$ cat config.mk
export PLATFORM = asap7
export DESIGN_NAME = acc_collector
export DESIGN_NICKNAME = d
export VERILOG_FILES = /design/src/rtl/acc_collector.sv
export SDC_FILE = /design/constraint.sdc
export NUM_CORES = 1
export LEC_CHECK = 0
export ABC_AREA = 1
export BUFFER_PORTS_ARGS = -buffer_cell BUFx2_ASAP7_75t_R
export CAP_MARGIN = 5
export CORE_MARGIN = 0.75
export CORE_UTILIZATION = 33
export CORNER = BC
export CTS_CLUSTER_SIZE = 28
export DETAILED_ROUTE_END_ITERATION = 12
export GPL_ROUTABILITY_DRIVEN = 1
export HOLD_SLACK_MARGIN = 10.0
export PLACE_DENSITY = 0.49
export SLEW_MARGIN = 20
export SYNTH_ARGS = -nofsm -noshare
export SYNTH_HDL_FRONTEND = slang
export SYNTH_SLANG_ARGS = --single-unit
$ cat constraint.sdc
# times in ps, capacitances in fF
create_clock -name clk_i -period 430 [get_ports clk_i]
set_input_delay 21.5 -clock clk_i [delete_from_list [all_inputs] [get_ports clk_i]]
set_output_delay 21.5 -clock clk_i [all_outputs]
set_load 3 [all_outputs]
$ cat src/rtl/acc_collector.sv
// acc_collector: runs an upstream accumulate controller NUM_RUNS times per
// batch and queues every captured result in a small output FIFO.
module acc_collector #(
    parameter int DW       = 32,
    parameter int DEPTH    = 4,
    parameter int NUM_RUNS = 8
) (
    input  logic                   clk_i,
    input  logic                   rst_i,
    input  logic                   go_i,
    output logic                   busy_o,
    output logic                   batch_done_o,
    output logic                   start_o,
    input  logic                   done_i,
    input  logic [DW-1:0]          acc_i,
    output logic [DW-1:0]          data_o,
    output logic                   valid_o,
    input  logic                   ready_i,
    output logic [$clog2(DEPTH):0] level_o
);

    localparam int AW = $clog2(DEPTH);
    localparam int LW = AW + 1;
    localparam int RW = (NUM_RUNS > 1) ? $clog2(NUM_RUNS) : 1;
    localparam logic [LW-1:0] FULL_LVL = LW'(DEPTH);
    localparam logic [RW-1:0] LAST_RUN = RW'(NUM_RUNS - 1);

    typedef enum logic [1:0] {
        IDLE,
        LAUNCH,
        WAIT_DONE,
        STORE
    } state_t;

    state_t        state;
    logic [RW-1:0] run;
    logic [DW-1:0] hold;
    logic          done_q;
    logic [DW-1:0] mem [DEPTH];
    logic [AW-1:0] wr_ptr;
    logic [AW-1:0] rd_ptr;
    logic          full;
    logic          push;
    logic          pop;
    logic          last;

    // Full check looks only at the registered level, so a pop frees the
    // slot one cycle before the stalled store can use it.
    assign full         = (level_o == FULL_LVL);
    assign push         = (state == STORE) && !full;
    assign valid_o      = (level_o != '0);
    assign pop          = valid_o && ready_i;
    assign last         = (run == LAST_RUN);
    assign batch_done_o = push && last;
    assign data_o       = mem[rd_ptr];

    always_ff @(posedge clk_i or posedge rst_i) begin
        if (rst_i) begin
            state   <= IDLE;
            run     <= '0;
            hold    <= '0;
            done_q  <= 1'b0;
            start_o <= 1'b0;
            busy_o  <= 1'b0;
        end else begin
            done_q <= done_i;
            unique case (state)
                IDLE: begin
                    if (go_i) begin
                        run     <= '0;
                        state   <= LAUNCH;
                        start_o <= 1'b1;
                        busy_o  <= 1'b1;
                    end
                end
                LAUNCH: begin
                    state <= WAIT_DONE;
                end
                WAIT_DONE: begin
                    // A done level already high on entry is not a new result.
                    if (done_i && !done_q) begin
                        hold    <= acc_i;
                        state   <= STORE;
                        start_o <= 1'b0;
                    end
                end
                STORE: begin
                    if (!full) begin
                        if (last) begin
                            state  <= IDLE;
                            busy_o <= 1'b0;
                        end else begin
                            run     <= run + 1'b1;
                            state   <= LAUNCH;
                            start_o <= 1'b1;
                        end
                    end
                end
                default: begin
                    state <= IDLE;
                end
            endcase
        end
    end

    always_ff @(posedge clk_i or posedge rst_i) begin
        if (rst_i) begin
            wr_ptr  <= '0;
            rd_ptr  <= '0;
            level_o <= '0;
            for (int i = 0; i < DEPTH; i++) begin
                mem[i] <= '0;
            end
        end else begin
            if (push) begin
                mem[wr_ptr] <= hold;
                wr_ptr      <= wr_ptr + 1'b1;
            end
            if (pop) begin
                rd_ptr <= rd_ptr + 1'b1;
            end
            if (push && !pop) begin
                level_o <= level_o + 1'b1;
            end else if (pop && !push) begin
                level_o <= level_o - 1'b1;
            end
        end
    end

endmodule

# Word level (Yosys, flattened, before mapping)
# Index checks and enable logic that the tools add are counted.
# totals
reg_bits	175
latch_bits	0
ramBits	0
romBits	0
in_bits	37
out_inout_bits	39
memories	0
# classes
addsub	5
n_mul	0
n_div	0
n_lt_le_gt_ge	3
eq_ne	10
n_shift	0
mux	25
bitwise_logic	2
reduce_logical	21
# ops
operator	n
128-bit bitwise mux	1
32-bit two-way mux	3
32-bit binary-select mux with 2-bit select	1
32-bit demux with 2-bit select	1
3-bit two-way mux	5
2-bit != test (second input constant)	5
2-bit one-hot mux with 4 select lines	1
4-bit AND reduction	2
1-bit logical AND	7
1-bit two-way mux	7
3-bit by 1-bit adder with 3-bit output (second input constant)	2
3-bit == test (second input constant)	2
3-bit >= comparator (second input constant)	2
2-bit two-way mux	3
2-bit inverter with 3-bit output	2
3-bit one-hot mux with 2 select lines	1
3-bit nonzero test	2
5-bit AND reduction	1
2-bit by 1-bit adder with 2-bit output (second input constant)	2
2-bit == test (second input constant)	2
1-bit zero test	4
2-bit nonzero test	2
3-bit by 1-bit < comparator with 1-bit output (second input constant)	1
1-bit one-hot mux with 3 select lines	1
other kinds (6)	6

# Depth between registers and ports, before layout
# Gate-level depths: netlist (run 1).
# depth
ltp_word	7
ltp_mapped	7
ltp_nobuf	7

# Least setup slack after synthesis (run 1)
# Ideal clock, no wire load.
# synth_timing
path_kind	register to register
startpoint	reg state[0]
endpoint	reg wr_ptr[1]
setup_time_ps	14.7
arrival_time_ps	187.9
t_required_ps	415.3
setup_slack_ps	227.5
stages_incl_launch_ff	7
path_buffers	2
period_less_slack_ps	202.5
cell_sequence	DFFASRHQNx1 > NOR2x2 > OAI21x1 > NOR2x2 > BUFx8 > BUFx6f > XOR2x2
# synth_between
elab_chain_cells	2
# synth_lines
item	line	rtl
start, declared	35	state_t state;
start signal, assigned	59	state <= IDLE;
start signal, assigned	71	state <= LAUNCH;
start signal, assigned	77	state <= WAIT_DONE;
2-bit == test	50	assign push = (state == STORE) && !full;
1-bit logical AND	50	
end signal, assigned	117	wr_ptr <= wr_ptr + 1'b1;
end, declared	40	logic [AW-1:0] wr_ptr;
# Every way passes these cells.
# A chain may end at the register's enable or synchronous reset.

# Worst setup path after layout (run 1)
# layout_timing
startpoint	reg rd_ptr[1]
endpoint	out data_o[26]
# layout_between
elab_chain_cells	4
# layout_lines
item	line	rtl
start, declared	41	logic [AW-1:0] rd_ptr;
start signal, assigned	120	rd_ptr <= rd_ptr + 1'b1;
2-bit inverter with 3-bit output (not written as such)	55	assign data_o = mem[rd_ptr];
32-bit binary-select mux with 2-bit select	55	
32-bit two-way mux (not written as such) (2 in series)	55	
end, declared	16	output logic [DW-1:0] data_o,
# Every way passes these cells. The select of a mux whose other input is x is not followed.

==> results.py, run 1 <==
metrics = {
    "place": {
        "dpl_cell_area_um2": 139,
        "place.detailed.instances": 1146,
        "dpl.hpwl_um": 1590,
        "place_worst_setup_slack_ps": 149,
        "globalplace.congestion": 0.514,
        "io_buffer_count": 75,
    },
    "detailed_routing": {
        "drc_errors": 0,
        "drt.antenna.violating_nets": 0,
        "m4WireLength_um": 127,
        "final_wirelength_um": 2870,
        "drt-pass1-iter-count": 3,
        "wl_per_instance_um": 2.17,
        "detailroute.via_count": 8905,
        "m2_routed_wirelength_after_detailed_routing_um": 1240,
        "drt_iter0_markers": 219,
        "wl_m3_um": 1450,
        "via_per_inst": 6.73,
    },
    "final_layout": {
        "flow.area_growth_from_synthesis_pct": 19.7,
        "count_of_placed_standard_cells_in_the_final_layout_fillers_left_out": 1323,
        "final_util_pct": 39.8,
        "design.final.nets": 1201,
        "drive_above_1_share_pct": 27.3,
        "finish.instance_area_um2": 155,
        "antennaDiodeCount": 0,
    },
    "job": {
        "max-cap-violations": 0,
    },
    "clock_tree": {
        "total_number_of_clock_tree_sinks": 175,
        "maximum_clock_path_buffer_count": 2,
        "tritoncts.num_buffers": 17,
        "cts.repair_timing.setup_buffer_count": 0,
        "ctsRootBufferMaster": "BUFx4",
        "cts.reportedPaths.clkPinSlew_ps": 14,
        "cts_repair_resize_count": 0,
        "cts_hold_buf": 145,
        "cts-htree-levels": 4,
        "tritoncts": "done",
        "source_to_sink_clock_delay_at_the_later_pin_of_the_worst_skew_pair_ps": 65,
    },
    "critical_path": {
        "path_max_fanout": 65,
        "path_class": "reg -> out",
        "cells_along_the_critical_path": "INVx2 > AO21x1 > AO21x1 > NAND2x1 > BUFx2",
        "timing.critical_path.mode_cell": "AO21x1",
        "crit_buf_inv": 2,
        "worst_ep_required_time_ps": 409,
        "critPathLaunchType": "register",
        "timing.critical_path.max_delay_family": "buffers and inverters",
        "critical_path_arrival_ps": 276,
        "critPathCaptureType": "output port",
        "cpPeakStageDelay_ps": 69,
        "worst_path_max_delay_cell": "INVx2",
    },
    "yosys": {
        "synth.area.top_cells": "DFFASRHQNx1 (51%), AO21x1 (17%), OAI21x1 (13%)",
        "synth.yosys.seq_area_share_pct": 51.3,
        "yosysUniqueCellTypes": 25,
        "synthesis.yosys.warnings": 1,
        "synth_area_um2": 129,
        "ys_seq_elements": 175,
        "yosys.cell_count.top_type": "AO21x1",
        "synth_area_per_cell_um2": 0.154,
        "fraction_of_registers_with_async_set_reset_pct": 100,
        "synth_top_area_cell": "DFFASRHQNx1",
        "synth.cells.most_frequent": "AO21x1 (256), DFFASRHQNx1 (175), OAI21x1 (140), NAND2x1 (79), BUFx2 (71)",
        "area_share_of_the_leading_cell_type_in_the_synthesized_netlist_pct": 51.3,
        "synthFlopType": "DFFASRHQNx1",
        "number_of_instances_in_the_synthesized_netlist": 842,
    },
    "floorplanning": {
        "die_area_um2": 454,
        "die-width_um": 21.3,
        "ioPinCount": 76,
        "design.core.area_um2": 390,
        "die-height_um": 21.3,
        "start_util_pct": 33.2,
        "placement_rows": 73,
    },
    "sta": {
        "worst_rel_slew_slack_pct": 38.9,
        "finalMaxSlewViolations": 0,
        "achievable-frequency_ghz": 3.36,
        "timing.clock.skew_ps": 4.15,
        "timing.setup.tns_ps": 0,
        "finalSetupViolations": 0,
        "worst_pin_slew_ps": 195,
        "setup_ws_ps": 132,
        "unrepaired_setup_endpoints_after_global_routing": "no",
        "timing.final.hold_violations": 0,
        "final_min_period_over_clock_period_pct": 69.3,
        "final.min_clock_period_ps": 298,
    },
    "status": {
        "status": "completed",
    },
    "global_routing": {
        "grt_overflow": 0,
        "grt_max_degree": 67,
        "total_global_routing_track_utilization_pct": 7.92,
        "vias_in_the_first_global_route": 8444,
        "first_pass_grt_wire_length_um": 4560,
    },
    "power": {
        "ir_drop_mv": 5.73,
        "power.static_leakage_nw": 64.6,
        "power.density_mw_per_mm2": 25100,
    },
    "worst_hold_path": {
        "hp-class": "in -> async",
    },
}
==> sequential cells by signal, indices dropped and copies added, names as in the netlist <==
signal / count
mem: 128
level_o: 3
start_o: 1
busy_o: 1
wr_ptr: 2
run: 3
rd_ptr: 2
hold: 32
done_q: 1
state: 2
==> worst reg2reg max path: cells and delay by family (launching register included) <==
| family | cells | stage delay [ps] |
|---|---|---|
| xor+xnor | 1 | 52 |
| compound gates | 1 | 38 |
| simple gates | 2 | 63 |
| flops | 1 | 58 |
| buf+inv | 1 | 60 |
==> power by group <==
| group | internal (mW) | leakage (nW) | switching, mW | total (mW) |
|---|---|---|---|---|
| registers | 1.08 | 20.5 | 0.295 | 1.37 |
| logic | 0.901 | 39.4 | 1.07 | 1.97 |
| clock network | 0.300 | 4.69 | 0.239 | 0.539 |
| total | 2.28 | 64.6 | 1.61 | 3.88 |
==> cell usage in the layout, fill, tap and decap left out, types with 3 or more instances in the layout <==
cell type / n
INVx4: 4
DFFASRHQNx1: 175
AND2x2: 3
BUFx10: 16
NAND2x1: 76
BUFx8: 3
BUFx2: 223
AOI21x1: 4
OR2x2: 3
NOR2x1: 7
OAI21x1: 140
BUFx3: 8
TIEHIx1: 175
AO21x1: 256
OA21x2: 33
INVx2: 3
INVx1: 18
NAND2x2: 5
INVx3: 3
NOR2x2: 3
XOR2x2: 7
==> area by class of cell <==
| type | instances | area (um^2) |
|---|---|---|
| sequential | 175 | 66.3 |
| clock inverter | 7 | 0.598 |
| clock buffer | 25 | 4.58 |
| timing repair buffer | 230 | 17.0 |
| fill | 1954 | 235 |
| inverter | 22 | 1.04 |
| tap | 146 | 4.26 |
| tie | 175 | 7.65 |
| multi-input combinational | 543 | 53.4 |
==> layer usage <==
metal	up-vias	track usage, %	share of wire, %
M7	-	0	0
M4	60	1.86	4.4
M3	281	16.4	51
M5	0	1.55	1.7
M1	3323	-	-
M6	0	0	0
M2	5241	18.9	43
==> final timing paths <==
check,from,endpoint,slack [ps],cells after the start
setup / recovery,rd_ptr[1]$_DFFE_PP0P_,data_o[26],132,5
hold / removal,rst_i,level_o[2]$_DFFE_PP0P_,16,5
setup reg to reg,state[0]$_DFFE_PP0P_,wr_ptr[1]$_DFFE_PP0P_,143,5
hold reg to reg,start_o$_DFFE_PP0P_,start_o$_DFFE_PP0P_,39,1
max in group asynchronous,rst_i,hold[20]$_DFFE_PP0P_,309,6
min in group clk_i,acc_i[4],hold[4]$_DFFE_PP0P_,17,6
==> kinds of logic after synthesis <==
logic type,Yosys count,share of synthesized area (%)
other,1,0.0338
xor gates and xnor gates,7,0.868
DFF,175,51.3
buffers and inverters,123,7.55
and+or+nand+nor,103,7.38
AOI/OAI and AO/OA,433,32.9
==> stage by stage <==
step / hold slack (ps) / power, mW
2_1_floorplan: 11.5 / 3.09
3_3_place_gp: 24.1 / 3.29
3_5_place_dp: 24.1 / 3.30
4_1_cts: 10.5 / 3.92
5_1_grt: 12.5 / 4.05
6_report: 16.3 / 3.88
Note: power is estimated with default switching activity, not from simulation.
==> inputs of run 2 (changes only) <==
- clock period: 430 -> 310 ps (I/O delays scaled with it)
==> run 2 against run 1 <==
Compared with the run above: first-iteration DRC count is 5.5% lower; core utilization increased by 1.0 points; sequential power increased by 39%; register-to-register slack worse by 84 ps; flip-flop and latch count is the same; sequential share of layout area down 1.1 points; global-route usage up 0.30 points; worst hold slack worse by 2.2 ps; non-clock buffer count is 49 higher; cell count rose by 3.7%; critical endpoint is now data_o[21]; highest routed layer unchanged.
==> results.py, run 2 (synthesis gave the netlist of run 1 again) <==
metrics = {
    "final_layout": {
        "largest_reg_flops": 128,
        "design.final.nets": 1250,
        "top_regs": "mem: 128 flops, hold: 32 flops",
        "layout_commonest_cell": "AO21x1",
        "drive_above_1_share_pct": 30.2,
        "regMostFlops": "mem",
        "flow.area_growth_from_synthesis_pct": 22.8,
        "most-common-layout-cells": "AO21x1 (256), BUFx2 (252), DFFASRHQNx1 (175), TIEHIx1 (175), OAI21x1 (140)",
        "antennaDiodeCount": 0,
    },
    "sta": {
        "fin_hold_ws_ps": 14.1,
        "finalSetupViolations": 0,
        "timing.clock.skew_ps": 4.30,
        "timing.setup.tns_ps": 0,
        "worst_pin_slew_ps": 232,
        "final.min_clock_period_ps": 273,
        "final_min_period_over_clock_period_pct": 88.0,
        "unrepaired_setup_endpoints_after_global_routing": "no",
        "worst_rel_slew_slack_pct": 27.4,
        "timing.final.hold_violations": 0,
        "setup_ws_ps": 37.2,
        "achievable-frequency_ghz": 3.67,
        "finalMaxSlewViolations": 0,
    },
    "clock_tree": {
        "cts.repair_timing.setup_buffer_count": 0,
        "tritoncts.num_buffers": 17,
        "cts.reportedPaths.clkPinSlew_ps": 14,
        "total_number_of_clock_tree_sinks": 175,
        "ctsRootBufferMaster": "BUFx4",
        "source_to_sink_clock_delay_at_the_later_pin_of_the_worst_skew_pair_ps": 64,
        "tritoncts": "done",
        "maximum_clock_path_buffer_count": 2,
        "cts-htree-levels": 4,
    },
    "detailed_routing": {
        "drc_errors": 0,
        "wl_m3_um": 1560,
        "m2_routed_wirelength_after_detailed_routing_um": 1240,
        "detailroute.via_count": 9168,
        "final_wirelength_um": 2980,
        "wl_per_instance_um": 2.17,
        "drt.antenna.violating_nets": 0,
        "via_per_inst": 6.68,
        "m4WireLength_um": 144,
        "drt-pass1-iter-count": 4,
        "drt_iter0_markers": 207,
    },
    "critical_path": {
        "critPathLaunchType": "register",
        "timing.critical_path.max_delay_family": "buffers and inverters",
        "timing.critical_path.mode_cell": "AO21x1",
        "critical_path_arrival_ps": 257,
        "worst-r2r-setup-slack_ps": 60,
        "crit-reg2reg-capture": "hold[30]$_DFFE_PP0P_",
        "r2r_cells": 6,
        "cpPeakStageDelay_ps": 57,
        "regToRegStartpoint": "state[0]$_DFFE_PP0P_",
        "worst_path_max_delay_cell": "BUFx3",
        "path_class": "reg -> out",
        "path_max_fanout": 64,
        "crit_buf_inv": 2,
        "cells_along_the_critical_path": "BUFx3 > AO21x1 > AO21x1 > NAND2x1 > BUFx2",
        "critPathCaptureType": "output port",
        "worst_ep_required_time_ps": 295,
    },
    "worst_hold_path": {
        "hp-class": "in -> async",
    },
    "global_routing": {
        "grt_max_degree": 67,
        "first_pass_grt_wire_length_um": 4720,
        "grt_overflow": 0,
        "total_global_routing_track_utilization_pct": 8.22,
        "vias_in_the_first_global_route": 8744,
    },
    "place": {
        "dpl.hpwl_um": 1750,
        "io_buffer_count": 75,
        "place_worst_setup_slack_ps": 78.7,
        "globalplace.congestion": 0.525,
    },
    "job": {
        "max-cap-violations": 0,
    },
    "power": {
        "pwr-share-seq_pct": 35.2,
        "sw_power_mw": 2.26,
        "comb_power_share_pct": 51.2,
        "clockPowerShare_pct": 13.6,
        "internal_power_mw": 3.16,
        "ir_drop_mv": 7.28,
        "power.static_leakage_nw": 68.4,
        "switching_share_pct": 41.7,
        "power.density_mw_per_mm2": 34200,
    },
    "status": {
        "status": "completed",
    },
    "floorplanning": {
        "die-height_um": 21.3,
        "start_util_pct": 33.2,
        "design.core.area_um2": 390,
        "ioPinCount": 76,
        "die-width_um": 21.3,
        "placement_rows": 73,
        "die_area_um2": 454,
    },
}
==> run 2: changes by cell type in the layout (fill, tap and decap cells not counted), sizes merged <==
cell	before	now
BUF	255	300
INV	29	33
==> run 2: how the worst max path moves through the flow <==
stage	start	endpoint	slack (ps)	depth (start not counted)
CTS	rd_ptr[1]$_DFFE_PP0P_	data_o[21]	33	5
global route	rd_ptr[1]$_DFFE_PP0P_	data_o[21]	22	5
finish	rd_ptr[1]$_DFFE_PP0P_	data_o[21]	37	5
floorplan	state[0]$_DFFE_PP0P_	wr_ptr[1]$_DFFE_PP0P_	107	6
detailed placement	state[0]$_DFFE_PP0P_	hold[30]$_DFFE_PP0P_	79	5
global placement	state[0]$_DFFE_PP0P_	hold[30]$_DFFE_PP0P_	79	5
==> run 2: repair_timing <==
action / in CTS / in global routing
hold endpoints to repair: 100 / 0
gates resized for setup: 0 / 0
hold buffers: 176 / 0
setup endpoints to repair: 0 / 0
==> run 2: layout make-up <==
class / count / area (um^2)
clock buffers: 21 / 4.14
clock inverters: 11 / 0.962
inverters: 22 / 1.05
fillers: 2089 / 231
tie cells: 175 / 7.65
flip-flops and latches: 175 / 66.3
well taps: 146 / 4.26
multi-input cells: 543 / 53.4
repair buffers: 279 / 21.0
==> run 2: per-stage QoR <==
| stage | utilization, % | cells | power [mW] | instance area [um^2] |
|---|---|---|---|---|
| after CTS | 40.8 | 1372 | 5.47 | 159 |
| after floorplan | - | 1016 | 4.28 | 137 |
| final | 40.8 | 1372 | 5.43 | 159 |
| after global placement | 36.2 | 1164 | 4.60 | 141 |
| after global routing | 40.8 | 1372 | 5.65 | 159 |
| after detailed placement | 36.2 | 1164 | 4.61 | 141 |
==> run 2: worst reg2reg max path: stages, from the launching register on <==
cell and delay, ps:
DFFASRHQNx1 58, INVx1 10, OR3x2 61, BUFx6f 57
NAND2x1 21, OA21x2 18, BUFx2 12
==> run 2: routing by layer <==
metal | vias to the layer above | global-route usage [%] | share of wire, %
M7 | - | 0 | 0
M5 | 0 | 1.50 | 1.4
M1 | 3421 | - | -
M2 | 5388 | 19.3 | 42
M4 | 62 | 1.94 | 4.8
M3 | 297 | 17.3 | 52
M6 | 0 | 0 | 0
==> run 2: power groups by stage <==
| stage | logic, mW | registers (mW) | clock network, mW |
|---|---|---|---|
| 6_report | 2.78 | 1.91 | 0.740 |
| 5_1_grt | 2.92 | 1.94 | 0.780 |
| 4_1_cts | 2.81 | 1.91 | 0.754 |
| 3_5_place_dp | 2.67 | 1.93 | 0 |
| 3_3_place_gp | 2.66 | 1.93 | 0 |
| 2_1_floorplan | 2.56 | 1.72 | 0 |
==> inputs of run 3 (changes only) <==
- CORE_UTILIZATION: 33 -> 35
- PLACE_DENSITY: 0.49 -> 0.51
==> run 3 against run 2 <==
Compared with the run above: clock power is 2.7% higher; wire length decreased by 3.2%; clock skew grew 0.52 ps; global-route usage is 0.14 points higher; combinational power about the same; sequential share of layout area barely moved; largest cell class unchanged; via count up 1.2%; die area is 5.3% lower; maximum frequency decreased by 0.94%.
==> results.py, run 3 (synthesis gave the netlist of run 1 again) <==
metrics = {
    "status": {
        "status": "completed",
    },
    "sta": {
        "finalMaxSlewViolations": 0,
        "timing.setup.tns_ps": 0,
        "worst_pin_slew_ps": 170,
        "timing.clock.skew_ps": 4.82,
        "final.min_clock_period_ps": 275,
        "final_min_period_over_clock_period_pct": 88.8,
        "worst_rel_slew_slack_pct": 46.8,
        "finalSetupViolations": 0,
        "unrepaired_setup_endpoints_after_global_routing": "no",
        "achievable-frequency_ghz": 3.63,
        "timing.final.hold_violations": 0,
    },
    "floorplanning": {
        "die-height_um": 20.7,
        "ioPinCount": 76,
        "start_util_pct": 35.7,
        "placement_rows": 70,
        "die_area_um2": 430,
        "design.core.area_um2": 362,
        "die-width_um": 20.7,
    },
    "worst_hold_path": {
        "hp-class": "in -> reg",
    },
    "detailed_routing": {
        "drc_errors": 0,
        "drt.antenna.violating_nets": 0,
        "drt_iter0_markers": 283,
        "via_per_inst": 6.81,
        "m4WireLength_um": 177,
        "wl_per_instance_um": 2.12,
        "detailroute.via_count": 9281,
        "wl_m3_um": 1480,
        "final_wirelength_um": 2890,
        "m2_routed_wirelength_after_detailed_routing_um": 1180,
        "drt-pass1-iter-count": 4,
    },
    "place": {
        "dpl.hpwl_um": 1710,
        "io_buffer_count": 75,
        "dpl_cell_area_um2": 141,
        "globalplace.congestion": 0.546,
    },
    "final_layout": {
        "most-common-layout-cells": "AO21x1 (256), BUFx2 (249), DFFASRHQNx1 (175), TIEHIx1 (175), OAI21x1 (140)",
        "regMostFlops": "mem",
        "design.final.nets": 1247,
        "flow.area_growth_from_synthesis_pct": 22.8,
        "largest_reg_flops": 128,
        "layout_commonest_cell": "AO21x1",
        "antennaDiodeCount": 0,
        "finish.instance_area_um2": 159,
        "top_regs": "mem: 128 flops, hold: 32 flops",
        "drive_above_1_share_pct": 30.0,
    },
    "clock_tree": {
        "ctsRootBufferMaster": "BUFx4",
        "cts-htree-levels": 4,
        "tritoncts": "done",
        "cts.reportedPaths.clkPinSlew_ps": 15,
        "maximum_clock_path_buffer_count": 2,
        "cts_repair_resize_count": 0,
        "total_number_of_clock_tree_sinks": 175,
        "tritoncts.num_buffers": 17,
        "cts.repair_timing.setup_buffer_count": 0,
        "source_to_sink_clock_delay_at_the_later_pin_of_the_worst_skew_pair_ps": 66,
    },
    "power": {
        "power.static_leakage_nw": 69.0,
        "ir_drop_mv": 10.6,
        "power.density_mw_per_mm2": 34300,
    },
    "global_routing": {
        "total_global_routing_track_utilization_pct": 8.36,
        "grt_max_degree": 70,
        "first_pass_grt_wire_length_um": 4580,
        "grt_overflow": 0,
        "vias_in_the_first_global_route": 8798,
    },
    "critical_path": {
        "worst_path_max_delay_cell": "DFFASRHQNx1",
        "critical_path_arrival_ps": 260,
        "critPathCaptureType": "output port",
        "critPathLaunchType": "register",
        "crit_buf_inv": 3,
        "timing.critical_path.mode_cell": "AO21x1",
        "worst_ep_required_time_ps": 295,
        "cpPeakStageDelay_ps": 43,
        "cells_along_the_critical_path": "INVx1 > BUFx3 > AO21x1 > AO21x1 > NAND2x1 > BUFx2",
        "worst-r2r-setup-slack_ps": 64,
        "path_max_fanout": 18,
        "timing.critical_path.max_delay_family": "buffers and inverters",
        "path_class": "reg -> out",
    },
    "job": {
        "max-cap-violations": 0,
    },
}
## run 3: cell type report
| class | count | area, um^2 |
|---|---|---|
| multi-input combinational | 543 | 53.4 |
| timing repair buffer | 276 | 21.1 |
| sequential | 175 | 66.3 |
| tap | 140 | 4.08 |
| fill | 1858 | 203 |
| clock buffer | 22 | 4.42 |
| clock inverter | 10 | 0.875 |
| tie | 175 | 7.65 |
| inverter | 22 | 1.05 |
## run 3: what timing repair did
action                                  in CTS  in global routing
endpoints found under the hold margin      218                  2
endpoints found under the setup margin       0                  0
hold buffers                               173                  1
## run 3: path summary, 6_finish.rpt
check                                      start              endpoint  cells after the start
max                        rd_ptr[0]$_DFFE_PP0P_            data_o[21]                      6
min                                    acc_i[13]  hold[13]$_DFFE_PP0P_                      6
max reg2reg                 state[0]$_DFFE_PP0P_   mem[54]$_DFFE_PP0P_                      6
min reg2reg                  start_o$_DFFE_PP0P_   start_o$_DFFE_PP0P_                      1
max in group asynchronous                  rst_i   mem[99]$_DFFE_PP0P_                      7
min in group asynchronous                  rst_i  hold[23]$_DFFE_PP0P_                      7
## run 3: tightest hold or removal path: stages
cell and delay (ps):
BUFx2 10, BUFx2 12, BUFx2 12, BUFx2 12, OA21x2 15, BUFx2 12
## run 3: where the power goes
| group | internal (mW) | switching, mW | leakage, nW |
|---|---|---|---|
| Combinational | 1.28 | 1.50 | 43.6 |
| Clock | 0.418 | 0.342 | 4.85 |
| Sequential | 1.49 | 0.414 | 20.5 |
| Total | 3.19 | 2.26 | 69.0 |
## run 3: metrics by stage
stage | setup WS (ps) | hold slack [ps] | cells | power (mW) | utilization (%)
after floorplan | 107 | 5.53 | 1016 | 4.28 | -
after global placement | 76.3 | 18.1 | 1157 | 4.58 | 38.9
after detailed placement | 72.7 | 18.3 | 1157 | 4.59 | 38.9
after CTS | 30.9 | 10.0 | 1362 | 5.48 | 43.8
after global routing | 24.8 | 10.8 | 1363 | 5.65 | 43.9
final | 34.6 | 12.9 | 1363 | 5.45 | 43.9
## run 3: metal layers
metal | track usage, % | share of wire (%) | vias up
M5 | 1.69 | 1.8 | 2
M7 | 0 | 0 | -
M3 | 17.5 | 51 | 406
M4 | 1.85 | 6.1 | 70
M6 | 0 | 0 | 0
M2 | 19.6 | 41 | 5388
M1 | - | - | 3415
